## src/rtl/gf_log.sv

```systemverilog
// Sequential discrete log for GF(2^6): finds k with alpha^k == a
// by stepping alpha^k with one multiply-by-x per clock.
module gf_log #(
    parameter logic [5:0] POLY = 6'b000011
) (
    input  logic       clk,
    input  logic       resetN,
    input  logic       start,
    input  logic [5:0] a,
    output logic [5:0] log_out,
    output logic       finish_flag,
    output logic       log_err
);

    typedef enum logic [1:0] {
        IDLE,
        SEARCH,
        ZERO_CHK,
        DONE
    } state_t;

    state_t     state, state_nx;
    logic [5:0] cur, cur_nx;
    logic [5:0] k, k_nx;
    logic [5:0] a_reg, a_reg_nx;
    logic [5:0] log_nx;
    logic       fin_nx;
    logic       err_nx;

    // Multiply by x, reducing by the primitive polynomial
    function automatic logic [5:0] xtime(input logic [5:0] c);
        logic [5:0] sh;
        sh = {c[4:0], 1'b0};
        return c[5] ? (sh ^ POLY) : sh;
    endfunction

    // State and datapath registers; reset aborts any search
    always_ff @(posedge clk or negedge resetN) begin
        if (!resetN) begin
            state       <= IDLE;
            cur         <= 6'b000001;
            k           <= 6'd0;
            a_reg       <= 6'd0;
            log_out     <= 6'd0;
            finish_flag <= 1'b1;
            log_err     <= 1'b0;
        end else begin
            state       <= state_nx;
            cur         <= cur_nx;
            k           <= k_nx;
            a_reg       <= a_reg_nx;
            log_out     <= log_nx;
            finish_flag <= fin_nx;
            log_err     <= err_nx;
        end
    end

    // Next-state and output logic; start overrides everything
    always_comb begin
        state_nx = state;
        cur_nx   = cur;
        k_nx     = k;
        a_reg_nx = a_reg;
        log_nx   = log_out;
        fin_nx   = finish_flag;
        err_nx   = log_err;
        if (start) begin
            a_reg_nx = a;
            cur_nx   = 6'b000001;
            k_nx     = 6'd0;
            fin_nx   = 1'b0;
            err_nx   = 1'b0;
            state_nx = (a == 6'd0) ? ZERO_CHK : SEARCH;
        end else begin
            unique case (state)
                IDLE, DONE: begin
                end
                ZERO_CHK: begin
                    log_nx   = 6'd0;
                    err_nx   = 1'b1;
                    fin_nx   = 1'b1;
                    state_nx = DONE;
                end
                SEARCH: begin
                    if (cur == a_reg) begin
                        log_nx   = k;
                        fin_nx   = 1'b1;
                        state_nx = DONE;
                    end else if (k == 6'd62) begin
                        log_nx   = 6'd0;
                        err_nx   = 1'b1;
                        fin_nx   = 1'b1;
                        state_nx = DONE;
                    end else begin
                        cur_nx = xtime(cur);
                        k_nx   = k + 6'd1;
                    end
                end
            endcase
        end
    end

endmodule
```

## config.mk

```make
export PLATFORM = ihp-sg13g2
export DESIGN_NAME = gf_log
export DESIGN_NICKNAME = d
export VERILOG_FILES = /design/src/rtl/gf_log.sv
export SDC_FILE = /design/constraint.sdc
export NUM_CORES = 1
export LEC_CHECK = 0
export BUFFER_PORTS_ARGS = -buffer_cell sg13g2_buf_4
export CORE_MARGIN = 25
export CORE_UTILIZATION = 41
export DETAILED_ROUTE_END_ITERATION = 8
export GPL_TIMING_DRIVEN = 1
export SYNTH_ARGS = -nofsm -noshare
export SYNTH_HDL_FRONTEND = slang
export SYNTH_SLANG_ARGS = --single-unit
```

## constraint.sdc

```tcl
create_clock -name clk -period 2 [get_ports clk]
set_clock_uncertainty 0.05 [all_clocks]
set_input_delay 0.4 -clock clk [delete_from_list [all_inputs] [get_ports clk]]
set_output_delay 0.4 -clock clk [all_outputs]
set_load 0.01 [all_outputs]
```

==> results of run 1 <==
## cell families (layout without fill, tap and decap cells)
logic type | after synthesis | after routing | share of synthesized area [%]
AOI/OAI and AO/OA | 19 | 19 | 6.62
xor gates and xnor gates | 7 | 7 | 3.78
buffers and inverters | 8 | 34 | 2.50
DFF | 28 | 28 | 51.1
muxes | 24 | 24 | 16.3
and+or+nand+nor | 58 | 58 | 19.7
## layer usage
| metal | part of all wire (%) | up-vias | GRT usage (%) |
|---|---|---|---|
| Metal1 | - | 573 | - |
| Metal5 | 0 | - | 0 |
| Metal4 | 1.9 | 0 | 0 |
| Metal2 | 60 | 481 | 10.4 |
| Metal3 | 38 | 18 | 4.72 |
## critical path, cell delays in order (launching register included)
cell and delay [ps]:
dfrbpq_1 200, xor2_1 130, nor4_2 340, nand4_1 170, buf_1 190, mux2_1 170
## where the power goes
group          total, mW  internal (mW)  switching, mW
clock              0.205         0.0925          0.112
combinational      0.115         0.0626         0.0525
sequential         0.793          0.772         0.0209
total               1.11          0.927          0.186
## worst paths after layout
path	from	to
worst max register to register	a_reg[1]	log_out[2]
worst min-delay path	a_reg[4]	a_reg[4]
worst min register to register	a_reg[4]	a_reg[4]
max in group asynchronous	resetN	log_out[4]
min in group asynchronous	resetN	cur[2]
worst max-delay path	a_reg[1]	log_out[2]
## metrics by stage
| stage | hold WS, ps | cells | instance area [µm²] | setup WS (ps) | power, mW |
|---|---|---|---|---|---|
| 2_1_floorplan | 254 | 144 | 2690 | 837 | 0.876 |
| 3_3_place_gp | 279 | 165 | 2940 | 671 | 0.915 |
| 3_5_place_dp | 276 | 165 | 2940 | 630 | 0.918 |
| 4_1_cts | 289 | 170 | 3010 | 630 | 1.12 |
| 5_1_grt | 297 | 170 | 3010 | 546 | 1.16 |
| 6_report | 281 | 170 | 3010 | 630 | 1.11 |
## cell usage after synthesis (all sizes together)
cell     n
a21oi    9
and2     3
buf      5
dfrbpq  28
inv      3
mux2    24
nand2   16
nand2b   1
nand3    2
nand3b   1
nand4    3
nor2    11
nor2b   14
nor3     1
nor4     3
o21ai   10
or2      1
or4      2
xnor2    1
xor2     6
## cell type report
class	instances	area [µm²]
Clock buffer	5	72.6
Sequential cell	28	1370
Fill cell	372	3350
Inverter	3	16.3
Multi-Input combinational cell	108	1250
Timing Repair Buffer	26	305
## layout by cell type (no fill, tap or decap), drive strengths merged
cell type  instances
and2               3
nor4               3
nand4              3
dfrbpq            28
or2                1
nand3              2
a21oi              9
o21ai             10
nand3b             1
nand2b             1
buf               31
mux2              24
xnor2              1
nand2             16
nor2              11
nor3               1
or4                2
nor2b             14
xor2               6
inv                3
==> flow_summary.yaml, run 1 <==
drt:
  drt-wirelength-per-cell_um: 24.8
  drt-vias-per-instance: 6.31
  metal3_wirelength_um: 1590
  route.final.wire_length_um: 4220
  first_pass_iters: 4
  post-route-drc-count: 0
  metal4_routed_length_um: 79
  antenna_violating_nets_post_route: 0
  detail_route.wirelength.metal2_um: 2550
  via_count: 1072
  drt_iter0_drcs: 32
sta:
  timing.final.crit_share_pct: 68.5
  max_freq_mhz: 730
  report.final.slew_viol_count: 0
  unrepaired_setup_endpoints_after_global_routing: "no"
  finalSetupViolations: 0
  number_of_max_fanout_violations_in_the_final_report: 0
  tightest_slew_ps: 410
  max-slew-margin-rel_pct: 83.7
  finalWorstPathRequiredPeriod_ps: 1370
  totalNegativeSetupSlack_ps: 0
  hold_viol_final: 0
pwr:
  power.density_cell_area_nw_per_um2: 370
  ir_drop_mv: 2.06
  cellLeakagePower_nw: 225
outcome:
  status: "complete, no violations"
die:
  core_um2: 6360
  floorplan.io_pins: 17
  chip_width_um: 131
  floorplan.die_area_um2: 17100
  vertical_die_dimension_um: 131
  initial_utilization_pct: 42.2
  floorplan.tapcells: 0
  fp-row-count: 21
clock_network:
  clock_tree_from_tritoncts: "done"
  clock_tree.root_cell: "buf_4"
  cts_sinks: 28
  post_cts_hold_buffer_count: 0
  clock_path_buffers: 2
  worst_skew_pair.late_latency_ps: 200
  cts_resized: 0
  numCtsBuffers: 5
  cts_h_tree_lvls: 2
  number_of_buffers_inserted_to_repair_setup_after_cts: 0
  path_clk_slew_ps: 50
global_routing:
  globalRouteTotalUtil_pct: 3.62
  grt_pass1_wl_um: 7070
  vias_in_the_first_global_route: 1138
  antenna_violations_before_repair: 0
  grt_total_ovfl: 0
  pin_count_of_the_biggest_net_entering_global_routing: 9
layout:
  count_of_antenna_diodes_in_the_layout: 0
  syn2layout_area_growth_pct: 12.2
  nets: 181
  finalCoreUtilization_pct: 47.3
  fraction_of_layout_cells_with_a_size_suffix_above_1_pct: 15.9
synth:
  yosysTopAreaCellShare_pct: 51.1
  post_synth.cell_area_avg_um2: 18.6
  synth_cell_types: 26
  post_synth_instance_area_um2: 2690
  ys_ff_latch: 28
  mappedNetlistNets: 153
  synth_seq_area_share_pct: 51.1
  synth_top_cell_by_area: "dfrbpq_1"
  synthTopCellsByArea: "dfrbpq_1 (51%), mux2_1 (16%), nor2b_1 (4.7%), nand2_1 (4.3%), o21ai_1 (3.4%)"
  synth_warnings: 1
  post_synth_inst_count: 144
place:
  io_buffer_count: 16
  routabilityCongestion: 0.459
  dp.final_hpwl_um: 3280
worst_setup_path:
  cp_data_required_time_ps: 2030
  startpoint_type: "register"
  ff2ff_path_depth: 5
  crit_path_max_fanout: 8
  cp-end-kind: "register"
  worst-endpoint-arrival_ps: 1400
  setup.worst_path.class: "register to register"
  r2r_setup_slack_ps: 630
min_path:
  hp_class: "register to register"
  whs_path_depth: 1
flow_run:
  timing.max_cap.violations: 0
Note: power is estimated with default switching activity, not from simulation.
==> inputs of run 2 (changes only) <==
- ABC_AREA: default -> 1
- clock period: 2 -> 1.3 ns (I/O delays scaled with it)
==> run 2 against run 1 <==
Effect of this change: maximum frequency is 24% higher; worst hold slack worse by 93 ps; utilization up 1.0 points; first-iteration DRC count is 19% higher; synthesized area down 6.6%; global-route usage barely moved; clock power increased by 47%; largest cell class unchanged; largest power group unchanged.
==> flow_summary.yaml, run 2 <==
drt:
  post-route-drc-count: 0
  first_pass_iters: 4
  drt_iter0_drcs: 38
  antenna_violating_nets_post_route: 0
  drt-vias-per-instance: 5.80
  drt-wirelength-per-cell_um: 22.2
  via_count: 1039
  route.final.wire_length_um: 3970
place:
  io_buffer_count: 16
  place_ws_ps: 220
  routabilityCongestion: 0.479
  dp.final_hpwl_um: 3170
  placedCellCount: 174
sta:
  report.final.slew_viol_count: 0
  number_of_max_fanout_violations_in_the_final_report: 0
  tightest_slew_ps: 224
  final.setup.worst_slack_ps: 192
  finalSetupViolations: 0
  timing.final.crit_share_pct: 85.2
  totalNegativeSetupSlack_ps: 0
  unrepaired_setup_endpoints_after_global_routing: "no"
  max_freq_mhz: 903
  hold_viol_final: 0
  finalWorstPathRequiredPeriod_ps: 1110
  max-slew-margin-rel_pct: 91.1
synth:
  yosysTopAreaCellShare_pct: 54.7
  ys_ff_latch: 28
  yosysMostFrequentCell: "nand2_1"
  synth_cell_types: 22
  synth_warnings: 1
  synth_top_cell_by_area: "dfrbpq_1"
  synth_ff_type: "dfrbpq_1"
  synth_seq_area_share_pct: 54.7
  mappedNetlistNets: 161
  post_synth.cell_area_avg_um2: 16.5
  synthTopCellsByArea: "dfrbpq_1 (55%), nand2_1 (9.0%), nand3_1 (7.2%), mux2_1 (4.3%), nor2_1 (3.8%)"
  post_synth_instance_area_um2: 2510
  post_synth_inst_count: 152
  synth.cells.most_frequent: "nand2_1 (31), dfrbpq_1 (28), nand3_1 (20), nor2_1 (13), inv_1 (10)"
pwr:
  cellLeakagePower_nw: 200
  power.density_cell_area_nw_per_um2: 613
  ir_drop_mv: 2.85
  power_mw: 1.74
clock_network:
  number_of_buffers_inserted_to_repair_setup_after_cts: 0
  clock_tree.root_cell: "buf_4"
  cts_resized: 0
  path_clk_slew_ps: 50
  cts_h_tree_lvls: 2
  numCtsBuffers: 5
  clock_tree_from_tritoncts: "done"
  clock_path_buffers: 2
  worst_skew_pair.late_latency_ps: 190
  post_cts_hold_buffer_count: 0
  cts_sinks: 28
die:
  floorplan.io_pins: 17
  floorplan.die_area_um2: 16400
  floorplan.tapcells: 0
  vertical_die_dimension_um: 128
  initial_utilization_pct: 42.7
  chip_width_um: 128
  fp-row-count: 20
  core_um2: 5880
worst_setup_path:
  startpoint_type: "register"
  setup.worst_path.class: "register to register"
  path_delay_family: "simple AND/OR/NAND/NOR gates"
  cp-end-kind: "register"
  crit_path_max_fanout: 8
  critical-path-max-stage-delay_ps: 230
  critical_path_buffer_and_inverter_count: 1
  worst-endpoint-arrival_ps: 1140
  critical_path.slowest_cell: "dfrbpq_1"
  worstPathCellList: "xor2_1 -> nand2_1 -> nor2_2 -> nand2_2 -> nand2_2 -> buf_1 -> nand3_1 -> nand2_1"
  cp_data_required_time_ps: 1330
global_routing:
  vias_in_the_first_global_route: 1067
  grt_pass1_wl_um: 6520
  grt_total_ovfl: 0
  antenna_violations_before_repair: 0
  globalRouteTotalUtil_pct: 3.59
  pin_count_of_the_biggest_net_entering_global_routing: 9
layout:
  count_of_antenna_diodes_in_the_layout: 0
  nets: 190
  fillCellCount: 361
  seqCellArea_um2: 1370
  multiInputGateArea_um2: 1030
  final_common_cell: "nand2_1"
  finish.cell_count_without_fillers: 179
  syn2layout_area_growth_pct: 13.2
  most-common-layout-cells: "nand2_1 (31), dfrbpq_1 (28), buf_4 (21)"
  fraction_of_layout_cells_with_a_size_suffix_above_1_pct: 17.9
min_path:
  hp_class: "input pin to register"
outcome:
  status: "complete, no violations"
flow_run:
  timing.max_cap.violations: 0
-- run 2: cell count changes in the layout (fill, tap and decap cells not counted), sizes merged, moves of 2 or more --
cell / before / now
nand3: 2 / 20
and2: 3 / 0
inv: 3 / 11
xnor2: 1 / 3
nor3: 1 / 5
a21oi: 9 / 4
nor2b: 14 / 5
xor2: 6 / 4
o21ai: 10 / 8
or4: 2 / 0
mux2: 24 / 6
nand2: 16 / 36
nor4: 3 / 1
nor2: 11 / 14
-- run 2: final timing paths --
kind	slack (ps)	end	from	cells past startpoint
min	190	cur[0]	start	2
max	190	k[2]	cur[0]	8
max reg2reg	190	k[2]	cur[0]	8
min in group asynchronous	220	log_err	resetN	1
min reg2reg	250	log_out[5]	log_out[5]	2
max in group asynchronous	690	cur[1]	resetN	2
-- run 2: through the flow --
step | hold slack, ps | util (%) | cell area, µm²
3_3_place_gp | 227 | 47.1 | 2770
4_1_cts | 190 | 48.3 | 2840
3_5_place_dp | 239 | 47.1 | 2770
6_report | 188 | 48.3 | 2840
5_1_grt | 189 | 48.3 | 2840
2_1_floorplan | 215 | - | 2510
-- run 2: report_power, final --
group,switching [mW],total [mW],internal [mW]
logic,0.0910,0.173,0.0816
clock network,0.160,0.302,0.142
registers,0.0341,1.27,1.23
-- run 2: area by class of cell --
type | instances | share of cell area [%]
inverters | 11 | 2.17
multi-input cells | 109 | 36.2
flip-flops and latches | 28 | 48.3
repair buffers | 26 | 10.8
clock buffers | 5 | 2.55
-- run 2: per-layer routing --
metal / part of all wire [%] / wire (µm) / global-route usage [%] / vias up
Metal1: - / - / - / 578
Metal2: 61 / 2430 / 9.93 / 453
Metal3: 38 / 1510 / 5.01 / 8
Metal4: 0.98 / 39 / 0 / 0
Metal5: 0 / 0 / 0 / -
-- run 2: logic make-up after synthesis --
group                  count (synthesis)  share of synthesized area [%]
AND/OR/NAND/NOR                       84                           28.3
XOR/XNOR                               7                           4.05
multiplexers                           6                           4.34
flip-flops                            28                           54.7
buffers and inverters                 15                           4.34
AO/OA/AOI/OAI                         12                           4.34
-- run 2: worst reg2reg max path: cells and delay by family (launching register included) --
| family | cells | stage delay, ps |
|---|---|---|
| xor gates and xnor gates | 1 | 130 |
| buffers and inverters | 1 | 130 |
| DFF | 1 | 230 |
| and+or+nand+nor | 6 | 460 |
==> inputs of run 3 (changes only) <==
- CORE_UTILIZATION: 41 -> 57
- PLACE_DENSITY: default -> 0.81
==> run 3 against run 2 <==
Effect of this change: first-iteration DRC count rose by 45%; global-route usage rose by 0.72 points; routed wire length rose by 1.2%; register-to-register slack got worse by 40 ps; largest power group unchanged; highest routed layer unchanged.
==> flow_summary.yaml, run 3 (synthesis gave the netlist of run 2 again) <==
pwr:
  power.density_cell_area_nw_per_um2: 591
  ir_drop_mv: 3.74
  cellLeakagePower_nw: 103
die:
  fp-row-count: 17
  vertical_die_dimension_um: 116
  chip_width_um: 116
  core_um2: 4230
  initial_utilization_pct: 59.4
  floorplan.die_area_um2: 13500
  floorplan.io_pins: 17
  floorplan.tapcells: 0
drt:
  antenna_violating_nets_post_route: 0
  first_pass_iters: 4
  via_count: 1086
  post-route-drc-count: 0
  drt-vias-per-instance: 5.97
  drt_iter0_drcs: 55
  route.final.wire_length_um: 4020
  drt-wirelength-per-cell_um: 22.1
clock_network:
  clock_tree.root_cell: "buf_2"
  worst_skew_pair.late_latency_ps: 210
  cts_resized: 0
  clock_path_buffers: 2
  cts_sinks: 28
  cts_h_tree_lvls: 2
  number_of_buffers_inserted_to_repair_setup_after_cts: 0
  numCtsBuffers: 5
  post_cts_hold_buffer_count: 0
  clock_tree_from_tritoncts: "done"
  path_clk_slew_ps: 80
global_routing:
  grt_pass1_wl_um: 6580
  pin_count_of_the_biggest_net_entering_global_routing: 9
  globalRouteTotalUtil_pct: 4.31
  antenna_violations_before_repair: 0
  grt_total_ovfl: 0
  vias_in_the_first_global_route: 1089
worst_setup_path:
  cp-end-kind: "register"
  cp-endpoint: "cur[0]"
  ff2ff_path_depth: 8
  critical_path.reg2reg.endpoint: "cur[0]"
  setup.worst_path.class: "register to register"
  critical_path.startpoint: "cur[0]"
  worst-endpoint-arrival_ps: 1190
  crit_path_max_fanout: 7
  cp_data_required_time_ps: 1340
  r2r-start: "cur[0]"
  r2r_setup_slack_ps: 150
  startpoint_type: "register"
place:
  io_buffer_count: 16
  placedCellCount: 177
  place_ws_ps: 137
  dp.final_hpwl_um: 3230
  routabilityCongestion: 0.457
sta:
  max_freq_mhz: 870
  timing.final.crit_share_pct: 88.4
  number_of_max_fanout_violations_in_the_final_report: 0
  finalSetupViolations: 0
  final.setup.worst_slack_ps: 151
  unrepaired_setup_endpoints_after_global_routing: "no"
  max-slew-margin-rel_pct: 88.3
  tightest_slew_ps: 293
  finalWorstPathRequiredPeriod_ps: 1150
  report.final.slew_viol_count: 0
  hold_viol_final: 0
  totalNegativeSetupSlack_ps: 0
  final.hold.worst_slack_ps: 149
layout:
  most-common-layout-cells: "nand2_1 (31), dfrbpq_1 (27), nand3_1 (20)"
  syn2layout_area_growth_pct: 13.0
  nets: 193
  fillCellCount: 207
  finish.cell_count_without_fillers: 182
  count_of_antenna_diodes_in_the_layout: 0
  fraction_of_layout_cells_with_a_size_suffix_above_1_pct: 17.6
  final_common_cell: "nand2_1"
min_path:
  hp_class: "input pin to register"
  worst_hold_startpoint: "start"
flow_run:
  timing.max_cap.violations: 0
outcome:
  status: "complete, no violations"
## run 3: cell count changes in the layout (fill, tap and decap cells not counted)
cell      previous run  this run
buf_4               21        16
buf_1                9        13
dfrbpq_2             0         1
buf_2                1         5
dfrbpq_1            28        27
## run 3: worst min path at each step
stage	end	slack [ps]	cells past startpoint
after CTS	cur[0]	140	2
after floorplan	finish_flag	220	2
final	cur[0]	150	2
after global placement	finish_flag	220	2
after detailed placement	log_err	240	2
after global routing	cur[0]	120	2
## run 3: layout make-up
type	count	area, µm²	area share, %
repair buffers	29	327	11.5
flip-flops and latches	28	1370	48.4
clock buffers	5	45.4	1.60
multi-input cells	109	1030	36.3
inverters	11	61.7	2.18
## run 3: power by group
group | switching [mW] | internal, mW | total [mW]
Clock | 0.165 | 0.0775 | 0.242
Sequential | 0.0354 | 1.22 | 1.26
Combinational | 0.0922 | 0.0830 | 0.175
Total | 0.292 | 1.38 | 1.68
## run 3: per-stage QoR
| stage | area [µm²] | utilization [%] | total power [mW] |
|---|---|---|---|
| after floorplan | 2510 | - | 1.39 |
| after global placement | 2790 | 66.0 | 1.45 |
| after detailed placement | 2790 | 66.0 | 1.46 |
| after CTS | 2830 | 67.1 | 1.68 |
| after global routing | 2840 | 67.1 | 1.74 |
| final | 2840 | 67.1 | 1.68 |
## run 3: metal layers
layer | part of all wire, % | vias to the layer above | wire length, µm | track usage, %
Metal4 | 2.5 | 0 | 99 | 0
Metal1 | - | 583 | - | -
Metal3 | 43 | 20 | 1740 | 6.89
Metal5 | 0 | - | 0 | 0
Metal2 | 54 | 483 | 2180 | 10.8
## run 3: worst max-delay path, stage by stage (launching register included)
cell      delay, ps
dfrbpq_2        230
xor2_1          110
nand2_1          80
nor2_2           90
nand2_2          80
nand2_2          90
buf_1           150
nor2_1           50
nor3_1           90
